<file path="src/rtl/serial_sub_if.sv">
// rtl/serial_sub_if.sv - start/operand/result bundle for the bit-serial subtractor
interface serial_sub_if #(parameter int WIDTH = 8);
  logic             start;
  logic [WIDTH-1:0] a;
  logic [WIDTH-1:0] b;
  logic             busy;
  logic             done;
  logic [WIDTH-1:0] diff;
  logic             borrow_out;

  modport master (
    output start, a, b,
    input  busy, done, diff, borrow_out
  );

  modport slave (
    input  start, a, b,
    output busy, done, diff, borrow_out
  );
endinterface

</file>
<file path="src/rtl/serial_sub.sv">
// rtl/serial_sub.sv - bit-serial unsigned subtractor, one full-subtractor cell, LSB first
module serial_sub #(
  parameter int WIDTH = 8
) (
  input  logic        clk,
  input  logic        rst,
  serial_sub_if.slave bus
);
  localparam int CW = $clog2(WIDTH) + 1;
  localparam logic [CW-1:0] LAST = CW'(WIDTH - 1);

  localparam logic [1:0] IDLE = 2'd0;
  localparam logic [1:0] RUN  = 2'd1;
  localparam logic [1:0] DONE = 2'd2;

  logic [1:0]       state;
  logic [WIDTH-1:0] sh_a;
  logic [WIDTH-1:0] sh_b;
  logic [WIDTH-1:0] sh_r;
  logic [WIDTH-1:0] diff_q;
  logic             br;
  logic             borrow_q;
  logic [CW-1:0]    cnt;

  logic x, y, d, br_next;

  always_comb begin
    x       = sh_a[0];
    y       = sh_b[0];
    d       = x ^ y ^ br;
    br_next = (~x & y) | (~x & br) | (y & br);
  end

  always_ff @(posedge clk) begin
    if (rst) begin
      state    <= IDLE;
      sh_a     <= '0;
      sh_b     <= '0;
      sh_r     <= '0;
      diff_q   <= '0;
      br       <= 1'b0;
      borrow_q <= 1'b0;
      cnt      <= '0;
    end else begin
      case (state)
        IDLE: begin
          if (bus.start) begin
            sh_a  <= bus.a;
            sh_b  <= bus.b;
            br    <= 1'b0;
            cnt   <= '0;
            state <= RUN;
          end
        end
        RUN: begin
          sh_a <= sh_a >> 1;
          sh_b <= sh_b >> 1;
          sh_r <= {d, sh_r[WIDTH-1:1]};
          br   <= br_next;
          cnt  <= cnt + 1'b1;
          // The last bit is folded in here so diff never sees a partial result.
          if (cnt == LAST) begin
            diff_q   <= {d, sh_r[WIDTH-1:1]};
            borrow_q <= br_next;
            state    <= DONE;
          end
        end
        DONE:    state <= IDLE;
        default: state <= IDLE;
      endcase
    end
  end

  assign bus.busy       = (state == RUN);
  assign bus.done       = (state == DONE);
  assign bus.diff       = diff_q;
  assign bus.borrow_out = borrow_q;
endmodule

</file>
<file path="src/flat_wrapper.sv">
// flat-port wrapper written by rule: the top's interface ports become plain ports
module serial_sub_flat 
#(
  parameter int WIDTH = 8
)
  (clk, rst, bus_start, bus_a, bus_b, bus_busy, bus_done, bus_diff, bus_borrow_out);
  serial_sub_if #(.WIDTH(WIDTH)) bus_i ();
  input  logic clk;
  input  logic rst;
  input wire logic [$bits(bus_i.start)-1:0] bus_start;
  input wire logic [$bits(bus_i.a)-1:0] bus_a;
  input wire logic [$bits(bus_i.b)-1:0] bus_b;
  output wire logic [$bits(bus_i.busy)-1:0] bus_busy;
  output wire logic [$bits(bus_i.done)-1:0] bus_done;
  output wire logic [$bits(bus_i.diff)-1:0] bus_diff;
  output wire logic [$bits(bus_i.borrow_out)-1:0] bus_borrow_out;
  assign bus_i.start = bus_start;
  assign bus_i.a = bus_a;
  assign bus_i.b = bus_b;
  assign bus_busy = bus_i.busy;
  assign bus_done = bus_i.done;
  assign bus_diff = bus_i.diff;
  assign bus_borrow_out = bus_i.borrow_out;
  serial_sub #(.WIDTH(WIDTH)) u_core (.clk(clk), .rst(rst), .bus(bus_i));
endmodule
</file>
<file path="config.mk">
export PLATFORM = asap7
export DESIGN_NAME = serial_sub_flat
export DESIGN_NICKNAME = d
export VERILOG_FILES = /design/src/rtl/serial_sub_if.sv /design/src/rtl/serial_sub.sv /design/src/flat_wrapper.sv
export SDC_FILE = /design/constraint.sdc
export NUM_CORES = 1
export LEC_CHECK = 0
export BUFFER_PORTS_ARGS = -buffer_cell BUFx2_ASAP7_75t_R
export CAP_MARGIN = 10
export CELL_PAD_IN_SITES_DETAIL_PLACEMENT = 0
export CELL_PAD_IN_SITES_GLOBAL_PLACEMENT = 1
export CORE_MARGIN = 0.5
export CORE_UTILIZATION = 41
export CORNER = TC
export DETAILED_ROUTE_END_ITERATION = 8
export PLACE_DENSITY_LB_ADDON = 0.2
export SYNTH_ARGS = -nofsm -noshare
export SYNTH_HDL_FRONTEND = slang
export SYNTH_SLANG_ARGS = --single-unit
</file>
<file path="constraint.sdc">
# times in ps, capacitances in fF
create_clock -name clk -period 225 [get_ports clk]
set_clock_uncertainty 20 [all_clocks]
set_input_delay 45 -clock clk [delete_from_list [all_inputs] [get_ports clk]]
set_output_delay 45 -clock clk [all_outputs]
set_load 2 [all_outputs]
</file>
<file path="asap7_excerpts/config.mk">
# Excerpt of asap7/config.mk
# A value set with ?= is a default, which the design's own settings replace.
export DONT_USE_CELLS          = *x1p*_ASAP7* *xp*_ASAP7*
export DONT_USE_CELLS          += SDF* ICG*
export IO_PLACER_H             ?= M4
export IO_PLACER_V             ?= M5
export PLACE_DENSITY ?= 0.60
export MIN_ROUTING_LAYER       ?= M2
export MIN_CLK_ROUTING_LAYER   ?= M4
export MAX_ROUTING_LAYER       ?= M7
</file>
<file path="asap7_excerpts/tech.lef">
# Excerpt of asap7/lef/asap7_tech_1x_201209.lef
LAYER M1
  TYPE ROUTING ;
  DIRECTION VERTICAL ;
  PITCH 0.036 ;
  WIDTH 0.018 ;
END M1
LAYER M2
  TYPE ROUTING ;
  DIRECTION HORIZONTAL ;
  WIDTH 0.018 ;
  PITCH 0.045 0.036 ;
END M2
LAYER M3
  TYPE ROUTING ;
  DIRECTION VERTICAL ;
  PITCH 0.036 ;
  WIDTH 0.018 ;
END M3
LAYER M4
  TYPE ROUTING ;
  DIRECTION HORIZONTAL ;
  PITCH 0.048 ;
  WIDTH 0.024 ;
END M4
LAYER M5
  TYPE ROUTING ;
  DIRECTION VERTICAL ;
  PITCH 0.048 ;
  WIDTH 0.024 ;
END M5
LAYER M6
  TYPE ROUTING ;
  DIRECTION HORIZONTAL ;
  PITCH 0.064 ;
  WIDTH 0.032 ;
END M6
LAYER M7
  TYPE ROUTING ;
  DIRECTION VERTICAL ;
  PITCH 0.064 ;
  WIDTH 0.032 ;
  TYPE ROUTING ;
  DIRECTION VERTICAL ;
END M7
# Excerpt of asap7/lef/asap7sc7p5t_28_R_1x_220121a.lef
SITE asap7sc7p5t
  CLASS CORE ;
  SIZE 0.054 BY 0.270 ;
END asap7sc7p5t
</file>
<file path="asap7_excerpts/setRC.tcl">
# Excerpt of asap7/setRC.tcl
# Resistance in kohm and capacitance in fF, per um of wire. Final timing uses extracted values instead.
set_layer_rc -layer M2 -resistance 4.62311E-02 -capacitance 1.84542E-01
set_layer_rc -layer M3 -resistance 3.63251E-02 -capacitance 1.53955E-01
set_layer_rc -layer M4 -resistance 2.03083E-02 -capacitance 1.89434E-01
set_layer_rc -layer M5 -resistance 1.93005E-02 -capacitance 1.71593E-01
set_layer_rc -layer M6 -resistance 1.18619E-02 -capacitance 1.76146E-01
set_layer_rc -layer M7 -resistance 1.25311E-02 -capacitance 1.47030E-01
set_wire_rc -signal -resistance 3.23151E-02 -capacitance 1.73323E-01
set_wire_rc -clock -resistance 5.13971E-02 -capacitance 1.44549E-01
</file>
<file path="asap7_excerpts/cells.lib">
/* Excerpt of the cell library that the flow read, with its values unchanged. It holds, for a
   selection of cell families, the type with the most instances after synthesis of the first run. It
   also covers part of the worst setup path after layout of the first run. Some of that path's arcs
   have their delay table, with only the index points near the path's slews and loads. All files
   have the units and conditions of the first. Other cells, attributes and tables are omitted. */
/* asap7/lib/NLDM/asap7sc7p5t_AO_RVT_TT_nldm_211120.lib.gz */
library (asap7sc7p5t_AO_RVT_TT_nldm_211120) {
  delay_model : table_lookup;
  capacitive_load_unit (1,ff);
  leakage_power_unit : "1pW";
  time_unit : "1ps";
  voltage_unit : "1V";
  nom_temperature : 25;
  nom_voltage : 0.7;
  operating_conditions (PVT_0P7V_25C) {
    process : 1;
    temperature : 25;
    voltage : 0.7;
  }
  cell (AOI221x1_ASAP7_75t_R) {
    area : 0.20412;
    leakage_power () {
      value : 109.734;
    }
    pin (Y) {
      direction : output;
      function : "(!A1 * !B1 * !C) + (!A1 * !B2 * !C) + (!A2 * !B1 * !C) + (!A2 * !B2 * !C)";
    }
    pin (A1) {
      direction : input;
      capacitance : 0.882277;
      rise_capacitance : 0.86557;
      fall_capacitance : 0.882277;
    }
    pin (A2) {
      direction : input;
      capacitance : 0.835462;
      rise_capacitance : 0.826787;
      fall_capacitance : 0.835462;
    }
    pin (B1) {
      direction : input;
      capacitance : 0.88196;
      rise_capacitance : 0.869518;
      fall_capacitance : 0.88196;
    }
    pin (B2) {
      direction : input;
      capacitance : 0.841105;
      rise_capacitance : 0.8349;
      fall_capacitance : 0.841105;
    }
    pin (C) {
      direction : input;
      capacitance : 0.869254;
      rise_capacitance : 0.869254;
      fall_capacitance : 0.868518;
    }
  }
}
/* asap7/lib/NLDM/asap7sc7p5t_INVBUF_RVT_TT_nldm_220122.lib.gz */
library (asap7sc7p5t_INVBUF_RVT_TT_nldm_211120) {
  lu_table_template (delay_template_7x7_x1) {
    variable_1 : input_net_transition;
    variable_2 : total_output_net_capacitance;
  }
  cell (BUFx6f_ASAP7_75t_R) {
    area : 0.1458;
    pin (Y) {
      direction : output;
      function : "A";
      timing () {
        related_pin : "A";
        timing_sense : positive_unate;
        timing_type : combinational;
        cell_rise (delay_template_7x7_x1) {
          index_1 ("5, 10, 20, 40");
          index_2 ("2.88, 5.76");
          values ( \
            "14.6889, 17.1104", \
            "16.4199, 18.8364", \
            "19.7255, 22.1322", \
            "24.7103, 27.1907" \
          );
        }
      }
    }
    pin (A) {
      direction : input;
      capacitance : 1.20287;
      rise_capacitance : 1.20169;
      fall_capacitance : 1.20287;
    }
  }
  cell (INVx1_ASAP7_75t_R) {
    area : 0.04374;
    leakage_power () {
      value : 51.1588;
    }
    pin (Y) {
      direction : output;
      function : "!A";
    }
    pin (A) {
      direction : input;
      capacitance : 0.619928;
      rise_capacitance : 0.619928;
      fall_capacitance : 0.619647;
    }
  }
  cell (INVx2_ASAP7_75t_R) {
    area : 0.05832;
    pin (Y) {
      direction : output;
      function : "!A";
      timing () {
        related_pin : "A";
        timing_sense : negative_unate;
        timing_type : combinational;
        cell_rise (delay_template_7x7_x1) {
          index_1 ("5, 10");
          index_2 ("1.44, 2.88, 5.76");
          values ( \
            "6.49347, 9.41474, 15.2047", \
            "8.27935, 11.1874, 16.9408" \
          );
        }
      }
    }
    pin (A) {
      direction : input;
      capacitance : 1.19281;
      rise_capacitance : 1.19281;
      fall_capacitance : 1.19161;
    }
  }
}
/* asap7/lib/NLDM/asap7sc7p5t_OA_RVT_TT_nldm_211120.lib.gz */
library (asap7sc7p5t_OA_RVT_TT_nldm_211120) {
  cell (OA211x2_ASAP7_75t_R) {
    area : 0.11664;
    leakage_power () {
      value : 158.446;
    }
    pin (Y) {
      direction : output;
      function : "(A1 * B * C) + (A2 * B * C)";
    }
    pin (A1) {
      direction : input;
      capacitance : 0.488092;
      rise_capacitance : 0.483123;
      fall_capacitance : 0.488092;
    }
    pin (A2) {
      direction : input;
      capacitance : 0.516908;
      rise_capacitance : 0.516651;
      fall_capacitance : 0.516908;
    }
    pin (B) {
      direction : input;
      capacitance : 0.393812;
      rise_capacitance : 0.393812;
      fall_capacitance : 0.387549;
    }
    pin (C) {
      direction : input;
      capacitance : 0.404454;
      rise_capacitance : 0.404454;
      fall_capacitance : 0.395856;
    }
  }
}
/* asap7/lib/NLDM/asap7sc7p5t_SEQ_RVT_TT_nldm_220123.lib */
library (asap7sc7p5t_SEQ_RVT_TT_nldm_220123) {
  lu_table_template (delay_template_7x7) {
    variable_1 : input_net_transition;
    variable_2 : total_output_net_capacitance;
  }
  cell (DFFHQNx1_ASAP7_75t_R) {
    area : 0.2916;
    leakage_power () {
      value : 229.737;
    }
    pin (QN) {
      direction : output;
      function : "IQN";
      timing () {
        related_pin : "CLK";
        timing_sense : non_unate;
        timing_type : rising_edge;
        cell_fall (delay_template_7x7) {
          index_1 ("20, 40, 80, 160");
          index_2 ("1.44, 2.88");
          values ( \
            "55.6394, 63.9543", \
            "61.2689, 69.5821", \
            "69.0054, 77.3232", \
            "79.4393, 87.7537" \
          );
        }
      }
    }
    pin (CLK) {
      direction : input;
      capacitance : 0.474736;
      rise_capacitance : 0.474467;
      fall_capacitance : 0.474736;
    }
    pin (D) {
      direction : input;
      capacitance : 0.558822;
      rise_capacitance : 0.558822;
      fall_capacitance : 0.555706;
    }
    ff (IQN,IQNN) {
      clocked_on : "CLK";
      next_state : "!D";
    }
  }
}
/* asap7/lib/NLDM/asap7sc7p5t_SIMPLE_RVT_TT_nldm_211120.lib.gz */
library (asap7sc7p5t_SIMPLE_RVT_TT_nldm_211120) {
  lu_table_template (delay_template_7x7_x1) {
    variable_1 : input_net_transition;
    variable_2 : total_output_net_capacitance;
  }
  cell (AND2x4_ASAP7_75t_R) {
    area : 0.1458;
    pin (Y) {
      direction : output;
      function : "(A * B)";
      timing () {
        related_pin : "B";
        timing_sense : positive_unate;
        timing_type : combinational;
        cell_rise (delay_template_7x7_x1) {
          index_1 ("5, 10");
          index_2 ("2.88, 5.76, 11.52");
          values ( \
            "18.6756, 22.2682, 28.5449", \
            "20.1789, 23.7591, 30.0405" \
          );
        }
      }
    }
    pin (A) {
      direction : input;
      capacitance : 1.02282;
      rise_capacitance : 1.02282;
      fall_capacitance : 1.00014;
    }
    pin (B) {
      direction : input;
      capacitance : 0.986417;
      rise_capacitance : 0.98545;
      fall_capacitance : 0.986417;
    }
  }
  cell (NAND2x1_ASAP7_75t_R) {
    area : 0.08748;
    leakage_power () {
      value : 91.2355;
    }
    pin (Y) {
      direction : output;
      function : "(!A) + (!B)";
    }
    pin (A) {
      direction : input;
      capacitance : 0.990183;
      rise_capacitance : 0.990183;
      fall_capacitance : 0.953971;
    }
    pin (B) {
      direction : input;
      capacitance : 0.990331;
      rise_capacitance : 0.988843;
      fall_capacitance : 0.990331;
    }
  }
}
</file>
---- Cells and area after synthesis of the first run, for the excerpt's cell types ----
cells by type
  library cell      count  area (µm²)
  DFFHQNx1          39     11.372
  INVx1             24     1.050
  NAND2x1           23     2.012
  OA211x2           19     2.216
  AOI221x1          14     2.858
  BUFx6f            3      0.437
  INVx2             1      0.058
  other types (19)  66     6.517
  total             189    26.521

---- Worst setup path after layout of the first run, arc by arc ----
Loads are pin plus wire capacitance. Wire resistance can move a delay away from a plain table lookup.
start of the path
  path kind ............................... reg-to-output
  clock arrival at the launching flip-flop .. 55.2 ps
arcs
  library cell  timing arc  transitions   wire delay to the input (ps)  slew at the input (ps)  output load (fF)  cell delay (ps)
  DFFHQNx1      CLK -> QN   rise -> fall  0.0                           41.7                    1.59              62.4
  BUFx3         A -> Y      fall -> fall  0.1                           26.2                    1.27              23.6
  INVx2         A -> Y      fall -> rise  0.1                           8.1                     1.91              8.5
  BUFx6f        A -> Y      rise -> rise  0.2                           10.8                    1.93              15.8
  AND2x4        B -> Y      rise -> rise  0.1                           7.1                     1.29              17.3
  BUFx6f        A -> Y      rise -> rise  0.1                           8.1                     2.08              15.0
end of the path
  arrival time ............................ 198.6 ps
  required time ........................... 160.0 ps
  path slack .............................. -38.6 ps

==> run summary, run 1 <==
The starting density of the core came out at 42.38%. Data arrives at the worst endpoint at 199 ps. The most used flip-flop cell after synthesis is DFFHQNx1. The die is 9.042 um wide. The clock network power share was 28.4%.

The final number of hold-violating endpoints came out at 0. The run gives 0 as the number of remaining DRC errors. For the initial detailed-routing violation count, the log shows 38. In this run the static leakage power is 33.56 nW. Sequential cells account for 52.6% of the total power.

In this run the tightest slew margin relative to its limit is 81.90%. The post-detailed-placement half-perimeter wirelength was 313.9 um. Overall power consumption after layout is estimated at 0.4239 mW. On the worst path, the slowest cell contributes a delay of 62 ps. Clock-pin slew was measured on the worst setup and hold paths at 42 ps.

The logs give 286 for the number of nets in the layout and 325 for the count of non-filler cells in the finished layout. The final antenna-violating net count came out at 0. Walking the worst path, the cells encountered are BUFx3 > INVx2 > BUFx6f > AND2x4 > BUFx6f. The tightest min-delay check is of the in2reg type. On the final layout, the worst hold slack is 9.343 ps. For the buffer levels on the longest clock path, the log shows 2. The run gives 0 as the max-slew violation total from the final report.

After synthesis, the cell types taking the most area are DFFHQNx1 43%, AOI221x1 11%, OA211x2 8.4%. The via count of the first global-routing pass is 1,847, and the combinational share of power is 18.9%. Counting every sink on the clock net gives 39.

Summing over every cut layer, the via total after detailed routing is 1,922. The sequential cells in the finished layout cover a total of 11.37 um^2. After technology mapping, the gate count stands at 189. The antenna cell count is 0, and the number of warnings reported in the yosys synthesis log is 1. The net count after synthesis is 209, and the number of synthesized register bits is 39. The number of rows in the core area is 29. The tools report the critical path capture point type as a primary output. The logs give 0.4949 for the placer congestion estimate and -38.63 ps for the least setup slack across all paths after layout.

The internal power consumption was 0.3067 mW; the per-instance average area after synthesis was 0.1403 um^2. After detailed routing, the average wire length per cell comes to 1.418 um. During I/O placement, the number of pins put on the boundary was 30. The pre-antenna-repair detailed-routing pass consisted of 3 iterations.

The slew at the pin closest to its max-slew limit is 57.93 ps, and the wire length of the first global-routing pass is 785 um. The largest net degree at the start of global routing was 23. The global routing's busiest layer is M2. In this run the clock root is driven by a BUFx2. The tools report the required time of the worst setup path as 160 ps. The core region is 62.58 um^2. The biggest area consumer among synthesized cells is DFFHQNx1.

Global routing used 2.456% of the available M4 tracks. Across the VDD grid, the largest voltage drop is 0.003378 V. Setup repair after global routing could not meet its margin everywhere. CTS built an H-tree with a depth of 2.

The die covers 81.76 um^2. The flow ran to the end, but the final reports show violations. For this run, global-route usage on M3 was measured as 16.19%. In the routed layout, each cell is associated on average with a via count of 5.914. Power spread over the standard cell area amounts to 11,980 nW/um^2.

The total overflow left after global routing is 0. Of the synthesized area, sequential elements account for 42.88%. The most common cell in the synthesized netlist is DFFHQNx1. The worst path in the final design needs a cycle of 263.6 ps, including I/O delays and setup.

After layout, the worst path uses 117.2% of the clock period. STA classifies the critical path startpoint as a flop. The logs give 0.1172 mW for the switching power and 16.64% for the M2 usage in global routing.

After synthesis the cells add up to 26.52 um^2. During placement, the flow inserted port buffers numbering 29. The switching part of the total power works out to 27.64%. In the synthesized netlist, the cells that appear most often are 39 x DFFHQNx1, 24 x INVx1, 23 x NAND2x1, 19 x OA211x2, 19 x OA21x2.

The run gives 0 as the number of max-capacitance violations reported. In this run, CTS created clock tree buffers numbering 5. The library cell appearing most often on the critical path is BUFx6f. The signed area change from the synthesized netlist to the final layout is 33.48%, and the fraction of synthesized cell area taken by the top area cell type is 42.88%. After detailed routing, the total wire length is 461 um.

On the critical path the largest part of the delay comes from buffers and inverters. The number of placed instances, taps included, is 287. At the later pin of the worst-skew pair, clock insertion delay measures 55 ps. In the final layout, the share of cells above drive strength 1 is 54.31%. The die outline height came out at 9.042 um.

The critical path is of the reg2out type. The critical path contains buffers and inverters numbering 4 combined. Setup violations remaining at the end of the flow were counted as 25. For this run, asynchronously set or reset flops after synthesis account for 0%. The area taken by multi-input logic gates was 12.71 um^2. Of all nets on the critical path, the largest fanout is 2. The critical path's slowest cell was DFFHQNx1. The layout has 331 filler cells. The final reports fail on setup timing.

TritonCTS built the clock tree. The logs give 3793 MHz for the highest clock rate and 26 for the post-synthesis cell type count. In the global route stage, overall resource usage came out at 7.756%.
==> metrics by stage <==
stage / area (um^2) / setup WS [ps] / util, % / setup TNS, ps
floorplan: 26.65 / -32.57 / - / -210.4
global placement: 31.42 / -12.01 / 50.21 / -107.2
detailed placement: 31.42 / -15.61 / 50.21 / -139.3
CTS: 34.67 / -38.20 / 55.41 / -314.5
global route: 35.40 / -45.50 / 56.57 / -535.4
finish: 35.40 / -38.63 / 56.57 / -339.2
==> kinds of logic after synthesis <==
group / after synthesis / synth area share [%]
AO/OA/AOI/OAI: 63 / 30.62
adder cells (fa/ha/maj): 1 / 0.7697
buffers and inverters: 41 / 10.28
flip-flops: 39 / 42.88
AND/OR/NAND/NOR: 45 / 15.45
==> power groups by stage <==
stage	sequential, mW	clock [mW]	combinational (mW)
2_1_floorplan	0.232	0	0.0513
3_3_place_gp	0.233	0	0.0674
3_5_place_dp	0.233	0	0.0683
4_1_cts	0.223	0.121	0.0779
5_1_grt	0.224	0.127	0.0842
6_report	0.223	0.121	0.0802
==> layout by cell type, fill, tap and decap left out <==
cell type / Yosys / routed
AND2x4: 0 / 1
OA21x2: 19 / 19
NAND2x2: 1 / 5
INVx1: 24 / 22
AO21x1: 7 / 7
AO221x1: 1 / 1
OA211x2: 19 / 19
AO32x1: 1 / 1
OR4x2: 1 / 1
AND3x1: 4 / 4
OR3x1: 5 / 5
OR4x1: 1 / 1
INVx4: 0 / 1
BUFx3: 3 / 34
FAx1: 1 / 1
OR2x2: 1 / 1
NOR2x1: 6 / 6
NAND2x1: 23 / 19
NOR2x2: 1 / 1
BUFx12f: 1 / 2
AND2x2: 2 / 1
OAI21x1: 2 / 2
BUFx6f: 3 / 8
DFFHQNx1: 39 / 39
INVx5: 0 / 1
INVx3: 1 / 1
BUFx10: 0 / 1
AOI221x1: 14 / 14
BUFx2: 8 / 46
INVx2: 1 / 3
==> routing by layer <==
layer / share of wire (%) / wire length [um]
M6: 0 / 0
M7: 0 / 0
M3: 51 / 233
M2: 41 / 190
M5: 2.6 / 12
M4: 5.2 / 24
==> worst register-to-register path, stage by stage, from the launching register on <==
cell and delay, ps:
DFFHQNx1 63, BUFx3 22, INVx2 8, BUFx6f 17, BUFx3 18, OR4x2 43, OA211x2 37, NOR2x1 11
==> registers in the layout, indices dropped and copies added (netlist names) <==
register	cells
u_core.sh_a	8
u_core.br	1
u_core.sh_r	7
u_core.sh_b	8
u_core.bus.borrow_out	1
u_core.state	2
u_core.cnt	4
u_core.bus.diff	8
==> path summary, 6_finish.rpt <==
check                       start             end  slack [ps]  cells past startpoint
hold / removal           bus_b[4]  u_core.sh_b[4]           9                      4
setup reg to reg  u_core.state[1]   u_core.cnt[1]         -27                      7
hold reg to reg    u_core.sh_a[5]  u_core.sh_a[5]          40                      1
setup / recovery  u_core.state[1]        bus_done         -39                      5
==> final cells by class <==
type                    count  area share [%]
clock buffers               6           1.606
repair buffers             85           21.62
clock inverters             2          0.4942
well taps                  58           4.778
multi-input cells         109           35.91
inverters                  26           3.460
flip-flops and latches     39           32.13
==> repair_timing <==
item / in CTS / in global routing
endpoints found under the setup margin: 15 / 30
hold endpoints to repair: 16 / 1
pin swaps: 7 / 2
setup buffers: 8 / 4
gates cloned: 3 / 0
hold buffers: 15 / 1
resized for setup: 15 / 9
Power figures use the tool's default switching activity.
==> run 2, diff against run 1 <==
--- a/config.mk
+++ b/config.mk
@@ -6,14 +6,14 @@
 export NUM_CORES = 1
 export LEC_CHECK = 0
 export BUFFER_PORTS_ARGS = -buffer_cell BUFx2_ASAP7_75t_R
-export CAP_MARGIN = 10
 export CELL_PAD_IN_SITES_DETAIL_PLACEMENT = 0
 export CELL_PAD_IN_SITES_GLOBAL_PLACEMENT = 1
 export CORE_MARGIN = 0.5
 export CORE_UTILIZATION = 41
 export CORNER = TC
 export DETAILED_ROUTE_END_ITERATION = 8
-export PLACE_DENSITY_LB_ADDON = 0.2
+export MAX_ROUTING_LAYER = M5
+export PLACE_DENSITY_LB_ADDON = 0.1
 export SYNTH_ARGS = -nofsm -noshare
 export SYNTH_HDL_FRONTEND = slang
 export SYNTH_SLANG_ARGS = --single-unit
==> run summary, run 2 (synthesis results as in run 1) <==
Number of nets in the layout: 278 (was 286). Setup repair after global routing could not meet its margin everywhere. The worst-path maximum fanout was 4 (was 2); the minimum hold slack was 4.436 ps (was 9.343 ps). The sequential group share of total power was 53.7% (was 52.6%); the total CTS buffers was 5 (unchanged).

M3 track demand over resource in global routing: 16.67% (was 16.19%). The starting density of the core was 42.38% (unchanged); the signed area change from the synthesized netlist to the final layout was 29.36% (was 33.48%). Most used cells in the layout excluding fill and tap cells: 47 x BUFx2, 39 x DFFHQNx1, 23 x BUFx3, 22 x INVx1, 21 x NAND2x1 (was 46 x BUFx2, 39 x DFFHQNx1, 34 x BUFx3, 22 x INVx1).

The startpoint of the worst register-to-register path was u_core.state[0] (was u_core.state[1]). The run gives 0.1086 mW (was 0.1172 mW) as the switching power. The family with the most delay on the worst path was flip-flops (was buffers and inverters). For the headroom to the max-slew limit, the log shows 82.85% (was 81.90%).

The clock network power share was 27.6% (was 28.4%). The maximum single-stage delay on the critical path is 76 ps (was 62 ps), and the M4 demand-to-capacity share in global routing is 2.142% (was 2.456%). The leakage component of the power came out at 31.38 nW (was 33.56 nW). The areal power density over the cells came out at 12,160 nW/um^2 (was 11,980 nW/um^2). The buffer levels on the longest clock path is 2 (unchanged), and the slew at the pin closest to its max-slew limit is 54.89 ps (was 57.93 ps). The run gives 160 ps (about the same) as the required time of the worst setup path. For the aggregate global routing overflow, the log shows 0 (unchanged). The worst hold path startpoint was rst (was bus_b[4]).

The depth of the worst register-to-register path is 5 (was 7), and the clock insertion delay at the later pin of the skew report is 53 ps (was 55 ps). The die outline width works out to 9.042 um (unchanged). The hold-critical path endpoint is u_core.state[1] (was u_core.sh_b[4]). The run gives -20.57 ps (was -15.61 ps) as the worst slack at placement. Post-route clock period utilization: 115.2% (was 117.2%). The via count of the first global-routing pass is 1,831 (was 1,847). The run gives 81.76 um^2 (unchanged) as the floorplan die area. The leading cell type in the layout, fill and taps excluded is BUFx2 (unchanged). The capture point of the worst reg-to-reg path is u_core.cnt[1] (unchanged).

TritonCTS built the clock tree. The initial detailed-routing violation count is 22 (was 38), and the maximum vdd ir drop is 0.003554 V (was 0.003378 V). Critical path's slowest cell: DFFHQNx1 (unchanged). Violations in the final reports: setup timing (unchanged). The run finished, with violations left. The least setup slack across all paths after layout was -34.17 ps (was -38.63 ps). The tools report the final antenna-violating net count as 0 (unchanged). The combinational share of power was 18.7% (was 18.9%); the area of the placeable core was 62.58 um^2 (unchanged). The post-layout utilization of the core is 54.82% (was 56.57%). The number of buffers inserted by port buffering was 29 (unchanged); the detailed-route wire length was 467 um (was 461 um). The run gives 0 (unchanged) as the antenna cell count.

The highest clock rate was 3859 MHz (was 3793 MHz); the routed length per placed instance was 1.478 um (was 1.418 um). The M2 usage in global routing came out at 15.18% (was 16.64%). The average vias per placed instance is 5.997 (was 5.914), and the number of remaining DRC errors is 0 (unchanged). For the arrival time of data at the critical path endpoint, the log shows 194 ps (was 199 ps).

The tools report the critical path capture point type as a primary output (unchanged). The logs give 1,895 (was 1,922) for the detailed-route via count and 0.3087 mW (was 0.3067 mW) for the internal power consumption. The number of max-capacitance violations reported is 0 (unchanged), and the final period demand of the worst path is 259.2 ps (was 263.6 ps). The placer congestion estimate is 0.5273 (was 0.4949), and the number of setup violations in the final report is 30 (was 25). The tools report the wire length of the first global-routing pass as 771 um (was 785 um).

The type of the setup path with the least slack is reg2out (unchanged). The tools report the element type at the critical path start as a flop (unchanged). For the internal reg-to-reg setup slack, the log shows -22 ps (was -27 ps).

Clock-pin slew on the worst setup and hold paths: 36 ps (was 42 ps). For the number of search-and-repair iterations in the first detailed-routing pass, the log shows 4 (was 3). The sum of buffers and inverters on the critical path is 2 (was 4). The total I/O pin count came out at 30 (unchanged). The global routing's busiest layer was M3 (was M2).

Ordered list of cells on the worst path: BUFx3 > AND2x4 > BUFx6f (was BUFx3 > INVx2 > BUFx6f > AND2x4 > BUFx6f). The number of rows in the core area is 29 (unchanged), and the layout cell share with drive strength beyond 1 is 51.94% (was 54.31%). The CTS H-tree depth was 2 (unchanged); the final number of hold-violating endpoints was 0 (unchanged). The run gives 0.4172 mW (was 0.4239 mW) as the total design power. For the post-detailed-placement half-perimeter wirelength, the log shows 325.9 um (was 313.9 um). The worst hold path stage count was 3 (was 4). The tools report the max-slew violation total from the final report as 0 (unchanged). Die outline height: 9.042 um (unchanged). Largest net degree at the start of global routing: 23 (unchanged). The switching part of the total power is 26.02% (was 27.64%), and the number of sinks handled by clock tree synthesis is 39 (unchanged). The root buffer cell is BUFx2 (unchanged).

The run gives 9.843% (was 7.756%) as the global-route usage over all layers. The worst min-delay path category is in2reg (unchanged).
-- run 2: cell count changes in the layout (fill, tap and decap cells not counted), sizes merged --
cell / before / now
BUF: 91 / 84
INV: 28 / 26
-- run 2: worst max-delay path by stage --
stage | from | to | slack, ps | depth (start not counted)
after global placement | u_core.cnt[2] | u_core.bus.diff[0] | -17 | 5
after floorplan | u_core.cnt[1] | u_core.bus.diff[3] | -33 | 6
after detailed placement | u_core.cnt[2] | u_core.bus.diff[0] | -21 | 5
final | u_core.state[0] | bus_done | -34 | 3
after CTS | u_core.state[0] | bus_done | -37 | 3
after global routing | u_core.state[1] | bus_busy | -41 | 4
-- run 2: worst reg2reg max path: stages, from the launching register on --
cell,delay [ps]
DFFHQNx1,76
BUFx3,31
BUFx3,22
OR4x2,42
OA211x2,37
NOR2x1,11
-- run 2: area by class of cell --
class | count | area, um^2
inverter | 26 | 1.225
timing repair buffer | 77 | 6.736
sequential | 39 | 11.37
clock buffer | 7 | 0.6853
tap | 58 | 1.691
multi-input combinational | 109 | 12.60
fill | 333 | 28.27
-- run 2: through the flow --
| step | setup TNS [ps] | cell area, um^2 | cells |
|---|---|---|---|
| final | -426.2 | 34.31 | 316 |
| after global routing | -570.5 | 34.31 | 316 |
| after CTS | -388.7 | 33.81 | 311 |
| after detailed placement | -203.6 | 31.04 | 282 |
| after global placement | -167.5 | 31.04 | 282 |
| after floorplan | -210.4 | 26.65 | 189 |
-- run 2: power groups by stage --
stage	clock [mW]	sequential [mW]	combinational [mW]
global route	0.121	0.224	0.0816
detailed placement	0	0.233	0.0678
floorplan	0	0.232	0.0513
CTS	0.117	0.224	0.0751
finish	0.115	0.224	0.0780
global placement	0	0.233	0.0668
-- run 2: metal layers --
layer	vias to the layer above	wire length [um]
M1	787	-
M2	1012	179
M3	74	251
M4	22	23
M5	0	12
M6	0	0
M7	-	0
-- run 2: repair_timing --
| action | in CTS | in global routing |
|---|---|---|
| pin swaps | 9 | 2 |
| setup buffers | 5 | 6 |
| gates resized for setup | 14 | 4 |
| setup endpoints to repair | 14 | 31 |
| hold buffers | 15 | 0 |
| hold endpoints to repair | 16 | 0 |
| cloned | 2 | 0 |
